<file path="config.mk">
export PLATFORM = asap7
export DESIGN_NAME = wm_phase_timer
export DESIGN_NICKNAME = d
export VERILOG_FILES = /design/src/rtl/wm_phase_timer.sv
export SDC_FILE = /design/constraint.sdc
export NUM_CORES = 1
export LEC_CHECK = 0
export BUFFER_PORTS_ARGS = -buffer_cell BUFx2_ASAP7_75t_R
export CAP_MARGIN = 30
export CORE_MARGIN = 0.5
export CORE_UTILIZATION = 35
export CORNER = WC
export CTS_BUF_LIST = BUFx8_ASAP7_75t_R
export CTS_CLUSTER_DIAMETER = 5
export DETAILED_ROUTE_END_ITERATION = 12
export SLEW_MARGIN = 20
export SYNTH_ARGS = -nofsm -noshare
export SYNTH_HDL_FRONTEND = slang
export SYNTH_SLANG_ARGS = --single-unit
</file>
<file path="constraint.sdc">
# times in ps, capacitances in fF
create_clock -name clk -period 460 [get_ports clk]
set_input_delay 46 -clock clk [delete_from_list [all_inputs] [get_ports clk]]
set_output_delay 46 -clock clk [all_outputs]
set_load 2 [all_outputs]
</file>
<file path="src/rtl/wm_phase_timer.sv">
// rtl/wm_phase_timer.sv - washing-machine phase duration timer with pause/resume
module wm_phase_timer #(
    parameter int unsigned TICKS_PER_UNIT = 60
) (
    input  logic       clk,
    input  logic       reset,
    input  logic       fill_water,
    input  logic       wash,
    input  logic       rinse,
    input  logic       spin,
    input  logic       drain,
    input  logic       dry,
    input  logic       pause,
    input  logic       resume,
    input  logic [1:0] temp_select,
    input  logic [1:0] cloth_type,
    input  logic [1:0] cycle_duration,
    output logic       fill_done,
    output logic       wash_done,
    output logic       rinse_done,
    output logic       spin_done,
    output logic       drain_done,
    output logic       dry_done,
    output logic       busy,
    output logic [5:0] remaining
);

    typedef enum logic [1:0] {S_IDLE, S_RUN, S_PAUSED, S_DONE} state_t;

    localparam logic [2:0] PH_NONE  = 3'd0;
    localparam logic [2:0] PH_FILL  = 3'd1;
    localparam logic [2:0] PH_WASH  = 3'd2;
    localparam logic [2:0] PH_RINSE = 3'd3;
    localparam logic [2:0] PH_SPIN  = 3'd4;
    localparam logic [2:0] PH_DRAIN = 3'd5;
    localparam logic [2:0] PH_DRY   = 3'd6;
    localparam logic [15:0] LAST_TICK = 16'(TICKS_PER_UNIT - 1);

    state_t      state_q;
    logic [2:0]  phase_q;
    logic [15:0] prescale_q;
    logic [5:0]  remaining_q;
    logic [5:0]  done_q;
    logic        busy_q;

    logic [2:0]  cmd;
    logic [1:0]  cycle_sel;
    logic [5:0]  base_dur;
    logic [5:0]  load_dur;

    function automatic logic [5:0] pick(input logic [1:0] s, input logic [5:0] d30,
                                        input logic [5:0] d45, input logic [5:0] d60);
        return (s == 2'b01) ? d45 : ((s == 2'b10) ? d60 : d30);
    endfunction

    always_comb begin
        if (fill_water)  cmd = PH_FILL;
        else if (wash)   cmd = PH_WASH;
        else if (rinse)  cmd = PH_RINSE;
        else if (spin)   cmd = PH_SPIN;
        else if (drain)  cmd = PH_DRAIN;
        else if (dry)    cmd = PH_DRY;
        else             cmd = PH_NONE;
    end

    assign cycle_sel = (cycle_duration == 2'b11) ? 2'b00 : cycle_duration;

    always_comb begin
        case (cmd)
            PH_FILL:  base_dur = pick(cycle_sel, 6'd3,  6'd4,  6'd5);
            PH_WASH:  base_dur = pick(cycle_sel, 6'd12, 6'd18, 6'd24);
            PH_RINSE: base_dur = pick(cycle_sel, 6'd6,  6'd9,  6'd12);
            PH_SPIN:  base_dur = pick(cycle_sel, 6'd4,  6'd6,  6'd8);
            PH_DRAIN: base_dur = pick(cycle_sel, 6'd2,  6'd3,  6'd4);
            PH_DRY:   base_dur = pick(cycle_sel, 6'd3,  6'd5,  6'd7);
            default:  base_dur = 6'd0;
        endcase
        load_dur = base_dur;
        if (cmd == PH_FILL && temp_select == 2'b10)
            load_dur = base_dur + 6'd1;
        if (cmd == PH_SPIN && cloth_type != 2'b00)
            load_dur = ((base_dur >> 1) == 6'd0) ? 6'd1 : (base_dur >> 1);
    end

    // Any change of the active command overrides pause/count; same command in DONE is a no-op.
    always_ff @(posedge clk or posedge reset) begin
        if (reset) begin
            state_q     <= S_IDLE;
            phase_q     <= PH_NONE;
            prescale_q  <= '0;
            remaining_q <= '0;
            done_q      <= '0;
            busy_q      <= 1'b0;
        end else begin
            done_q <= '0;
            if (cmd == PH_NONE) begin
                state_q     <= S_IDLE;
                prescale_q  <= '0;
                remaining_q <= '0;
                busy_q      <= 1'b0;
            end else if (state_q == S_IDLE || cmd != phase_q) begin
                state_q     <= S_RUN;
                phase_q     <= cmd;
                prescale_q  <= '0;
                remaining_q <= load_dur;
                busy_q      <= 1'b1;
            end else if (state_q != S_DONE) begin
                if (pause) begin
                    state_q <= S_PAUSED;
                end else if (state_q == S_RUN || resume) begin
                    state_q <= S_RUN;
                    if (prescale_q == LAST_TICK) begin
                        prescale_q  <= '0;
                        remaining_q <= remaining_q - 6'd1;
                        if (remaining_q == 6'd1) begin
                            state_q <= S_DONE;
                            busy_q  <= 1'b0;
                            done_q  <= 6'd1 << (phase_q - 3'd1);
                        end
                    end else begin
                        prescale_q <= prescale_q + 16'd1;
                    end
                end
            end
        end
    end

    assign fill_done  = done_q[0];
    assign wash_done  = done_q[1];
    assign rinse_done = done_q[2];
    assign spin_done  = done_q[3];
    assign drain_done = done_q[4];
    assign dry_done   = done_q[5];
    assign busy       = busy_q;
    assign remaining  = remaining_q;

endmodule

</file>
# Word-level counts from Yosys, hierarchy flattened
# Cells that the tools add are included.
# totals
memories	0
ff_bits	34
ramBits	0
romBits	0
latchBits	0
# op_classes
n_eq_ne	16
muxes	56
add_sub_neg	4
div_mod_pow	0
magnitude_cmp	0
n_bitwise	1
multipliers	0
n_shift	1
n_reduce_logical	18
# ops
operator	n
two-way mux 16 bit	6
two-way mux 6 bit	15
two-way mux 3 bit	12
case mux 5 bit (6 select lines)	1
adder 16 x 1 -> 16 bit, second input constant	1
equality test 16 x 6 -> 1 bit, second input constant	1
two-way mux 2 bit	8
two-way mux 4 bit	4
two-way mux 5 bit	3
nonzero test 3 bit	4
equality test 3 bit, second input constant	3
two-way mux 1 bit	7
adder 6 x 1 -> 6 bit, second input constant	1
equality test 2 bit, second input constant	3
equality test 3 x 2 -> 1 bit, second input constant	2
equality test 6 x 1 -> 1 bit, second input constant	1
zero test 6 bit	1
<< shifter 1 x 3 -> 6 bit, first input constant	1
subtractor 6 x 1 -> 6 bit, second input constant	1
AND reduction 5 bit	1
equality test 2 x 1 -> 1 bit, second input constant	2
AND reduction 2 bit	2
AND reduction 4 bit	1
nonzero test 4 bit	1
other kinds (12)	14

# Longest topological paths before layout
# Gate-level depths: netlist of run 1.
# depth
word_depth	13
depth_mapped	11
mapped_depth_nobuf	7

# Worst setup path before layout of run 1
# No wires, ideal clock.
# synth_path
kind	register to register
from	reg prescale_q[13]
to	reg remaining_q[1] (netlist: remaining[1])
t_required_ps	427.0
path_buffers	1
path_stages_with_launch	9
setup_ps	33.0
t_arrival_ps	456.0
slack_ps	-28.9
synth_period_minus_slack_ps	488.9
cell_sequence	DFFASRHQNx1 AND4x1 AND5x1 AND4x1 NOR2x1 NAND2x1 OA211x2 AO32x1 BUFx3
# synth_between
elab_chain_len	3
# synth_lines
element	line	text
from (decl)	41	logic [15:0] prescale_q;
from (signal assigned)	121	prescale_q <= prescale_q + 16'd1;
equality test 16 x 6 -> 1 bit	112	if (prescale_q == LAST_TICK) begin
nonzero test 3 bit (no source line)	n/a	
AND reduction 4 bit (no source line)	n/a	
to (signal assigned)	105	remaining_q <= load_dur;
to (signal assigned)	114	remaining_q <= remaining_q - 6'd1;
to (decl)	42	logic [5:0] remaining_q;
# Every way passes these cells.
# A chain may end at the register's enable or synchronous reset.

# Final worst setup path of run 1
# layout_path
from	reg prescale_q[7]
to	reg prescale_q[15]
# layout_between
elab_chain_len	7
elab_cells_between_ends	8
cone_classes	1 x add/sub; 1 x eq/ne; 6 x mux
# layout_lines
element	line	text
adder 16 x 1 -> 16 bit / equality test 16 x 6 -> 1 bit (equally long branches)	121, 112	
two-way mux 16 bit (*)	112	
two-way mux 16 bit (*)	110	end else if (state_q == S_RUN || resume) begin
two-way mux 16 bit (*)	108	if (pause) begin
two-way mux 16 bit (*)	107	end else if (state_q != S_DONE) begin
two-way mux 16 bit (*)	101	end else if (state_q == S_IDLE || cmd != phase_q) begin
two-way mux 16 bit (*)	96	if (cmd == PH_NONE) begin
# Mark *: on every way between the ends. The rest lies on a longest branch, timed or not. The select of a mux whose other input is x is not followed.

==> summary.md, run 1 <==
| Metric | Value |
|---|---|
| Status | `complete, no violations` |
| Worst Max-Slew Pin Slew | `230.3 ps` |
| Total CTS buffers | `5` |
| CP peak stage delay | `94 ps` |
| Leakage | `527.1 nW` |
| Main combinational cell family by area after synthesis | `simple AND/OR/NAND/NOR gates` |
| #FFs+latches synth | `34` |
| Core area | `96.58 µm²` |
| Post-Syn Area | `35.12 µm²` |
| Grt M2 use | `17.81%` |
| Drt pass-1 iters | `2` |
| Commonest non-fill, non-tap cell in the layout | `BUFx2` |
| Largest net degree at the start of global routing | `35` |
| Pwr Density | `3631 mW/mm²` |
| Detail Route Antenna Nets | `0` |
| 1st-iter DRT viols | `76` |
| Maximum VDD drop | `1.817 mV` |
| Cell family with most CP delay | `simple AND/OR/NAND/NOR gates` |
| DRC Markers | `0` |
| Via density | `6.143` |
| Hold_sp | `pause` |
| Hold WS | `29.39 ps` |
| Maximum clock frequency | `2179 MHz` |
| Syn-to-layout area delta | `29.97%` |
| Post-Syn Area per Cell | `0.1315 µm²` |
| Worst setup path startpoint | `prescale_q[7]` |
| Die height | `11.02 µm` |
| CP max stage cell | `DFFASRHQNx1` |
| Yosys cell types | `38` |
| Startpoint Class | `flip-flop` |
| GR Layer Usage M3 | `13.69%` |
| Design area | `45.65 µm²` |
| Row cnt | `36` |
| Dpl cell area | `43.39 µm²` |
| Cell repeated most along the worst path | `OR3x1` |
| Endpoints failing setup | `0` |
| Initial core utilization | `36.37%` |
| Min-delay worst type | `primary input to flip-flop` |
| H-tree depth | `2` |
| Die Area | `121.4 µm²` |
| Xor-xnor portion of the synthesized cell area | `2.781%` |
| Critical Path RT | `521 ps` |
| GRT Residual Overflow | `0` |
| Number of global-route vias before repair | `2649` |
| Slew Limit Fails | `0` |
| Busiest grt layer | `M2` |
| Fin crit period | `458.9 ps` |
| Final Wtd Congestion | `0.5254` |
| Proportion of layout cells with a drive suffix above 1 | `41.15%` |
| First-pass GRT wire length | `1.140 mm` |
| Hold_buf cts | `0` |
| Worst path bufs/invs | `2` |
| CTS clock-pin slew for the worst setup and hold paths | `21 ps` |
| Most frequent cells in the layout | `BUFx2 (77), INVx1 (37), DFFASRHQNx1 (34), TIEHIx1 (34), AND3x1 (19)` |
| Root Buffer Master | `BUFx8` |
| Crit-path max FO | `3` |
| Number of top-level pins | `29` |
| Routed WL per cell | `1.502 µm` |
| Clock Sink Count | `34` |
| Setup Skew | `3.474 ps` |
| HPWL after detailed placement | `534 µm` |
| Layout net count | `399` |
| Area of the multi-input gates | `18.97 µm²` |
| Drt total wl | `685 µm` |
| Setup CP Type | `flip-flop to flip-flop` |
| Worst path arrival time | `520 ps` |
| Placed cell count | `441` |
| GRT Total Usage | `7.122%` |
| Simple-gate share of the synthesized area | `27.19%` |
| Horiz. Die Dim | `11.02 µm` |
| TritonCTS clock tree | `built` |
| Critical path cell sequence | `BUFx3 > OR5x1 > OR3x1 > OR3x1 > BUFx3 > OR3x1 > AO21x1 > AO21x2` |
| Maxcap violations | `0` |
| Post-layout util | `47.27%` |
| Total chip power | `0.1658 mW` |
| Latest clock arrival within the worst-skew pair | `67 ps` |
| Final hold viol count | `0` |
| Critical Path End Type | `flip-flop` |
| M4 Resource Use GR | `1.547%` |
| CTS Buffer Depth | `2` |
| Post-Layout Cell Count | `456` |
| Input/output buffers | `28` |
| Unrepaired setup endpoints after global routing | `true` |
| Slew HR | `28.04%` |
| Synth warn | `1` |
| Gate Count Post-Synth | `267` |
| Adder-cell share of the synthesized area | `0%` |
| Seq. cell area | `12.89 µm²` |
| Reg2Reg Launch Point | `prescale_q[7]` |
| # fillers | `530` |
| Post-synthesis sequential area ratio | `36.70%` |
| Ant. Diodes | `0` |
| Compound-gate portion of the synthesized area | `22.42%` |
| Total number of vias | `2801` |
| Final worst path period share | `99.76%` |
==> layer usage <==
metal | wire, µm | vias to the layer above
M1 | - | 1125
M2 | 298 | 1547
M3 | 326 | 116
M4 | 47 | 13
M5 | 13 | 0
M6 | 0 | 0
M7 | 0 | -
==> worst min-delay path: cells and delay by family <==
kind / cells / cell delay [ps]
compound gates: 1 / 21
buf+inv: 2 / 50
==> Yosys cell counts, drive strengths merged <==
library cell  instances  area share (%)
NOR2                  6             1.5
OR5                   2            0.66
BUF                  18             5.9
OAI22                 1            0.42
NAND2                14             3.5
AOI22                 3             1.2
INV                  39             4.9
NAND3                 1            0.46
OA21                  5             1.5
OR2                   6             1.5
AND3                 23             5.9
AOI21                 4             1.3
AND5                  2            0.66
AO21                 21             5.4
OA211                 9             3.0
OA221                 1            0.66
OA31                  1            0.62
AO221                 2            0.83
TIEHI                 1            0.12
NOR3                  3             1.4
AO22                  2            0.75
OR4                   2            0.58
AND2                 14             3.7
XNOR2                 6             2.8
OR3                  17             4.2
AO32                  5             1.7
AND4                 11             3.2
AOI211                1            0.50
DFFASRHQN            34              37
AOI221                1            0.58
OAI21                12             4.0
==> what timing repair did <==
action	4_1_cts	5_1_grt
setup buffers	0	6
setup endpoints to repair	4	10
gates resized for setup	1	5
gates cloned	0	1
pin swaps	2	12
==> area by class of cell <==
class / instances / share of cell area (%)
Clock buffer: 6 / 2.300
Clock inverter: 2 / 0.2236
Inverter: 39 / 3.833
Multi-Input combinational cell: 176 / 41.55
Sequential cell: 34 / 28.23
Tap cell: 72 / 4.599
Tie cell: 34 / 3.258
Timing Repair Buffer: 93 / 16.00
==> worst paths after layout <==
kind	to	slack (ps)	cells after the start
max	prescale_q[15]	1	8
min	state_q[1]	29	3
max reg2reg	prescale_q[15]	1	8
min reg2reg	phase_q[0]	100	1
max in group asynchronous	phase_q[1]	375	2
min in group asynchronous	prescale_q[14]	39	2
==> cell families after synthesis <==
family,Yosys count
compound gates,68
xor+xnor,6
buf+inv,57
flops,34
other cells,1
simple gates,101
==> power breakdown <==
group          leakage, nW  internal (mW)  switching [mW]
sequential            67.7         0.0477         0.00315
combinational          439         0.0269          0.0286
clock                 20.9         0.0353          0.0236
==> state kept, by name, indices dropped and copies added (netlist names) <==
signal,cells
busy,1
done_q,6
phase_q,3
prescale_q,16
remaining,6
state_q,2
==> through the flow <==
step                      setup TNS [ps]  worst slack, ps
after floorplan                   -155.1           -22.90
after global placement            -96.64           -15.90
after detailed placement          -141.9           -19.75
after CTS                         -4.921           -4.921
after global routing              -30.74           -13.66
final                                  0            1.112
Note: power is estimated with default switching activity, not from simulation.
==> inputs of run 2 (changes only) <==
--- a/config.mk
+++ b/config.mk
@@ -8,11 +8,12 @@
 export BUFFER_PORTS_ARGS = -buffer_cell BUFx2_ASAP7_75t_R
 export CAP_MARGIN = 30
 export CORE_MARGIN = 0.5
-export CORE_UTILIZATION = 35
+export CORE_UTILIZATION = 40
 export CORNER = WC
 export CTS_BUF_LIST = BUFx8_ASAP7_75t_R
 export CTS_CLUSTER_DIAMETER = 5
 export DETAILED_ROUTE_END_ITERATION = 12
+export GPL_TIMING_DRIVEN = 0
 export SLEW_MARGIN = 20
 export SYNTH_ARGS = -nofsm -noshare
 export SYNTH_HDL_FRONTEND = slang
==> summary.md, run 2 (synthesized netlist as in run 1, its figures left out) <==
| Metric | Value |
|---|---|
| Status | `finished with violations` |
| Failing checks | `setup timing` |
| Design area | `45.42 µm² (-0.51%)` |
| Maxcap violations | `0 (unchanged)` |
| Final worst path period share | `104.4% (+4.6 points)` |
| GRT Total Usage | `7.894% (+0.77 points)` |
| CTS Buffer Depth | `2 (unchanged)` |
| First-pass GRT wire length | `1.125 mm (-1.3%)` |
| Worst path arrival time | `517 ps (-2 ps)` |
| Final Wtd Congestion | `0.5437 (+3.5%)` |
| Final hold viol count | `0 (unchanged)` |
| Initial core utilization | `41.19% (+4.8 points)` |
| DR WL M4 | `39 µm (-17%)` |
| M2 WL | `298 µm (unchanged)` |
| Most frequent cells in the layout | `BUFx2 (64), INVx1 (36), DFFASRHQNx1 (34), TIEHIx1 (34), AND3x1 (19)` |
| Number of top-level pins | `29 (unchanged)` |
| H-tree depth | `2 (unchanged)` |
| Worst Max-Slew Pin Slew | `98.58 ps (-131.7 ps)` |
| Leakage | `538.6 nW (+2.2%)` |
| Via density | `6.197 (+0.89%)` |
| Setup TNS | `-59.82 ps (-59.82 ps)` |
| TritonCTS clock tree | `built` |
| Core area | `85.26 µm² (-12%)` |
| Critical Path RT | `497 ps (-24 ps)` |
| Post-Place Worst Slack | `-82.31 ps (-62.56 ps)` |
| Setup CP Type | `flip-flop to flip-flop` |
| HPWL after detailed placement | `492 µm (-7.9%)` |
| Drt pass-1 iters | `3 (+1)` |
| CTS clock-pin slew for the worst setup and hold paths | `21 ps (about the same)` |
| Slew Limit Fails | `0 (unchanged)` |
| Total number of vias | `2733 (-2.4%)` |
| Critical Path End Type | `flip-flop` |
| Input/output buffers | `28 (unchanged)` |
| Worst Setup Slack, final | `-20.15 ps (-21.26 ps)` |
| Proportion of layout cells with a drive suffix above 1 | `39.95% (-1.2 points)` |
| Unrepaired setup endpoints after global routing | `true` |
| Ant. Diodes | `0 (unchanged)` |
| Number of global-route vias before repair | `2528 (-4.6%)` |
| Commonest non-fill, non-tap cell in the layout | `BUFx2` |
| M3 wire length | `339 µm (+4.0%)` |
| Slew HR | `69.19% (+41 points)` |
| Clock Sink Count | `34 (unchanged)` |
| Horiz. Die Dim | `10.37 µm (-5.9%)` |
| Number of flip-flops in the largest register | `16 (unchanged)` |
| GRT Residual Overflow | `0 (unchanged)` |
| Endpoints failing setup | `5 (+5)` |
| Pwr Density | `3741 mW/mm² (+3.0%)` |
| 1st-iter DRT viols | `58 (-24%)` |
| Die Area | `107.5 µm² (-11%)` |
| Row cnt | `34 (-5.6%)` |
| Crit-path max FO | `5 (+2)` |
| Root Buffer Master | `BUFx8` |
| Min-delay worst type | `primary input to async pin` |
| Setup Skew | `3.339 ps (-0.1352 ps)` |
| Drt total wl | `690 µm (+0.73%)` |
| DRC Markers | `0 (unchanged)` |
| Startpoint Class | `flip-flop` |
| Syn-to-layout area delta | `29.31%` |
| Dpl cell area | `41.06 µm² (-5.4%)` |
| Most flops, register | `prescale_q` |
| # fillers | `491 (-7.4%)` |
| Routed WL per cell | `1.565 µm (+4.2%)` |
| Detail Route Antenna Nets | `0 (unchanged)` |
| Latest clock arrival within the worst-skew pair | `67 ps (about the same)` |
| Fin crit period | `480.2 ps (+21.26 ps)` |
| Maximum clock frequency | `2083 MHz (-4.4%)` |
| Total CTS buffers | `5 (unchanged)` |
| Layout net count | `388 (-2.8%)` |
| Maximum VDD drop | `1.311 mV (-28%)` |
| Die height | `10.37 µm (-5.9%)` |
| Largest net degree at the start of global routing | `16 (-54%)` |
run 2: what timing repair did:
action                     4_1_cts  5_1_grt
gates cloned                     1        1
resized for setup                5       11
pin swaps                        8       17
hold buffers                     1        0
setup buffers                   23       15
hold endpoints to repair         7        0
setup endpoints to repair       24       22
run 2: critical path: stages, from the launching register on:
cell and delay [ps]:
DFFASRHQNx1 104, AND4x1 58, AND4x1 58, AND4x2 69, NOR2x2 28, AND2x4 46, BUFx12f 29, OAI21x1 16
AND3x2 42
run 2: per-stage QoR:
stage	util, %	total power, mW	cells	hold WS (ps)
2_1_floorplan	-	0.09525	300	64.32
3_3_place_gp	47.73	0.1054	396	92.11
3_5_place_dp	48.15	0.1062	398	64.40
4_1_cts	51.78	0.1681	430	17.29
5_1_grt	53.27	0.1758	441	19.66
6_report	53.27	0.1699	441	18.05
run 2: path summary, 6_finish.rpt:
path | startpoint | to | slack (ps) | depth (start not counted)
max reg2reg | prescale_q[8] | remaining[5] | -20 | 8
min in group clk | pause | state_q[1] | 25 | 3
min reg2reg | prescale_q[4] | prescale_q[4] | 93 | 1
max in group asynchronous | reset | prescale_q[9] | 364 | 4
min | reset | done_q[4] | 18 | 3
max | prescale_q[8] | remaining[5] | -20 | 8
run 2: metal layers:
layer	GRT usage (%)	share of wire [%]	up-vias
M1	-	-	1102
M2	19.98	43	1484
M3	14.89	49	128
M4	1.714	5.7	19
M5	2.049	1.9	0
M6	0	0	0
M7	0	0	-
run 2: cell type report:
| cell class | count | area, µm² | area share [%] |
|---|---|---|---|
| plain buffers | 12 | 1.618 | 3.563 |
| clock buffers | 6 | 1.050 | 2.311 |
| clock inverters | 2 | 0.1021 | 0.2247 |
| inverters | 39 | 1.764 | 3.884 |
| multi-input cells | 175 | 18.88 | 41.57 |
| flip-flops and latches | 34 | 12.89 | 28.38 |
| well taps | 68 | 1.983 | 4.366 |
| tie cells | 34 | 1.487 | 3.274 |
| repair buffers | 71 | 5.642 | 12.42 |
run 2: power by group:
part | total [mW] | switching [mW] | internal, mW
Combinational | 0.0588 | 0.0282 | 0.0301
Clock | 0.0593 | 0.0240 | 0.0353
Sequential | 0.0518 | 0.00401 | 0.0477
Total | 0.170 | 0.0563 | 0.113
==> inputs of run 3 (changes only) <==
--- a/config.mk
+++ b/config.mk
@@ -5,13 +5,13 @@
 export SDC_FILE = /design/constraint.sdc
 export NUM_CORES = 1
 export LEC_CHECK = 0
-export BUFFER_PORTS_ARGS = -buffer_cell BUFx2_ASAP7_75t_R
+export BUFFER_PORTS_ARGS = -buffer_cell BUFx3_ASAP7_75t_R
 export CAP_MARGIN = 30
 export CORE_MARGIN = 0.5
 export CORE_UTILIZATION = 40
 export CORNER = WC
 export CTS_BUF_LIST = BUFx8_ASAP7_75t_R
-export CTS_CLUSTER_DIAMETER = 5
+export CTS_CLUSTER_DIAMETER = 50
 export DETAILED_ROUTE_END_ITERATION = 12
 export GPL_TIMING_DRIVEN = 0
 export SLEW_MARGIN = 20
==> summary.md, run 3 (synthesized netlist as in run 1, its figures left out) <==
| Metric | Value |
|---|---|
| Setup Skew | `3.122 ps (-0.2166 ps)` |
| Row cnt | `34 (unchanged)` |
| Failing checks | `setup timing` |
| CP max stage cell | `DFFASRHQNx1` |
| Hold WS | `13.47 ps (-4.583 ps)` |
| DRC Markers | `0 (unchanged)` |
| Design area | `45.96 µm² (+1.2%)` |
| Post-Place Worst Slack | `-77.64 ps (+4.676 ps)` |
| Initial core utilization | `41.19% (unchanged)` |
| Grt M2 use | `19.50% (-0.48 points)` |
| Maximum VDD drop | `1.255 mV (-4.3%)` |
| Horiz. Die Dim | `10.37 µm (unchanged)` |
| Critical path cell sequence | `AND4x1 > AND5x2 > AND4x2 > BUFx6f > AND3x1 > XNOR2x2 > AND2x2 > OA21x2` |
| Largest net degree at the start of global routing | `17 (+1)` |
| Total CTS buffers | `5 (unchanged)` |
| # fillers | `479 (-2.4%)` |
| Status | `finished with violations` |
| Worst Max-Slew Pin Slew | `107.2 ps (+8.642 ps)` |
| Routed WL per cell | `1.546 µm (-1.2%)` |
| 1st-iter DRT viols | `80 (+38%)` |
| Final Wtd Congestion | `0.5359 (-1.4%)` |
| GR Layer Usage M3 | `14.41% (-0.49 points)` |
| Proportion of layout cells with a drive suffix above 1 | `39.67% (-0.27 points)` |
| Leakage | `575.7 nW (+6.9%)` |
| Commonest non-fill, non-tap cell in the layout | `BUFx3` |
| Final worst path period share | `102.7% (-1.7 points)` |
| Core area | `85.26 µm² (unchanged)` |
| GRT Total Usage | `7.716% (-0.18 points)` |
| Via density | `6.278 (+1.3%)` |
| Pwr Density | `3726 mW/mm² (-0.42%)` |
| Syn-to-layout area delta | `30.84%` |
| R2R Setup Slk | `-13 ps (+8 ps)` |
| Maximum clock frequency | `2116 MHz (+1.6%)` |
| Maxcap violations | `0 (unchanged)` |
| Worst path arrival time | `534 ps (+16 ps)` |
| FF-to-FF path depth | `8 (unchanged)` |
| Root Buffer Master | `BUFx8` |
| Input/output buffers | `28 (unchanged)` |
| Slew HR | `66.49% (-2.7 points)` |
| Number of top-level pins | `29 (unchanged)` |
| Slew Limit Fails | `0 (unchanged)` |
| CTS Buffer Depth | `2 (unchanged)` |
| Most flops, register | `prescale_q` |
| Crit-path max FO | `4 (-1)` |
| Ant. Diodes | `0 (unchanged)` |
| Worst Setup Slack, final | `-12.54 ps (+7.608 ps)` |
| Setup CP Type | `flip-flop to flip-flop` |
| H-tree depth | `2 (unchanged)` |
| Worst path bufs/invs | `1 (unchanged)` |
| Min-delay worst type | `primary input to async pin` |
| Endpoints failing setup | `5 (unchanged)` |
| Dpl cell area | `41.49 µm² (+1.1%)` |
| Unrepaired setup endpoints after global routing | `true` |
| Detail Route Antenna Nets | `0 (unchanged)` |
| TritonCTS clock tree | `built` |
| Total number of vias | `2737 (+0.15%)` |
| Drt pass-1 iters | `4 (+1)` |
| Cell family with most CP delay | `simple AND/OR/NAND/NOR gates` |
| CP peak stage delay | `101 ps (-3 ps)` |
| Startpoint Class | `flip-flop` |
| Critical Path End Type | `flip-flop` |
| Setup TNS | `-32.94 ps (+26.88 ps)` |
| Post-layout util | `53.90% (+0.63 points)` |
| Die Area | `107.5 µm² (unchanged)` |
| Placed cell count | `398 (unchanged)` |
| First-pass GRT wire length | `1.090 mm (-3.1%)` |
| Total chip power | `0.1712 mW (+0.76%)` |
| Layout net count | `383 (-1.3%)` |
| Drt total wl | `674 µm (-2.3%)` |
| HPWL after detailed placement | `483.7 µm (-1.7%)` |
| Critical Path Stages | `8 (unchanged)` |
| Critical Path RT | `521 ps (+24 ps)` |
| Clock Sink Count | `34 (unchanged)` |
| Most frequent cells in the layout | `BUFx3 (35), INVx1 (34), DFFASRHQNx1 (34), TIEHIx1 (34), BUFx2 (28)` |
| Number of global-route vias before repair | `2404 (-4.9%)` |
| CTS clock-pin slew for the worst setup and hold paths | `23 ps (about the same)` |
| Final hold viol count | `0 (unchanged)` |
| Fin crit period | `472.5 ps (-7.608 ps)` |
| Post-Layout Cell Count | `436 (-1.1%)` |
| Busiest grt layer | `M2` |
| M4 Resource Use GR | `1.864% (+0.15 points)` |
| GRT Residual Overflow | `0 (unchanged)` |
| Die height | `10.37 µm (unchanged)` |
| Number of flip-flops in the largest register | `16 (unchanged)` |
| Latest clock arrival within the worst-skew pair | `67 ps (about the same)` |
run 3: area by class of cell:
cell class / count / area [µm²] / share of cell area (%)
Sequential cell: 34 / 12.89 / 28.05
Tie cell: 34 / 1.487 / 3.236
Clock buffer: 5 / 0.8748 / 1.904
Multi-Input combinational cell: 175 / 18.88 / 41.08
Clock inverter: 3 / 0.2479 / 0.5393
Buffer: 14 / 1.823 / 3.966
Inverter: 39 / 1.779 / 3.871
Tap cell: 68 / 1.983 / 4.315
Timing Repair Buffer: 64 / 5.992 / 13.04
run 3: repair_timing:
item / 4_1_cts / 5_1_grt
gates cloned: 1 / 1
endpoints found under the hold margin: 6 / 0
hold buffers: 1 / 0
setup buffers: 19 / 12
resized for setup: 6 / 18
pin swaps: 10 / 21
setup endpoints to repair: 24 / 24
run 3: report_power, final:
| group | internal [mW] | switching, mW |
|---|---|---|
| clock | 0.0314 | 0.0267 |
| sequential | 0.0477 | 0.00414 |
| combinational | 0.0323 | 0.0284 |
| total | 0.111 | 0.0593 |
run 3: worst min-delay path, stage by stage:
cell and delay, ps:
BUFx2 23, BUFx3 25, INVx2 26
run 3: layer usage:
layer  share of wire [%]  wire, µm  up-vias
M1                     -         -     1091
M2                    44       298     1499
M3                    47       320      129
M4                   6.4        43       18
M5                   1.6        11        0
M6                     0         0        0
M7                     0         0        -
run 3: worst paths after layout:
check | to | startpoint
min in group clk | state_q[1] | pause
max reg2reg | remaining[3] | prescale_q[14]
min | done_q[3] | reset
max | remaining[3] | prescale_q[14]
min reg2reg | prescale_q[4] | prescale_q[4]
max in group asynchronous | prescale_q[7] | reset
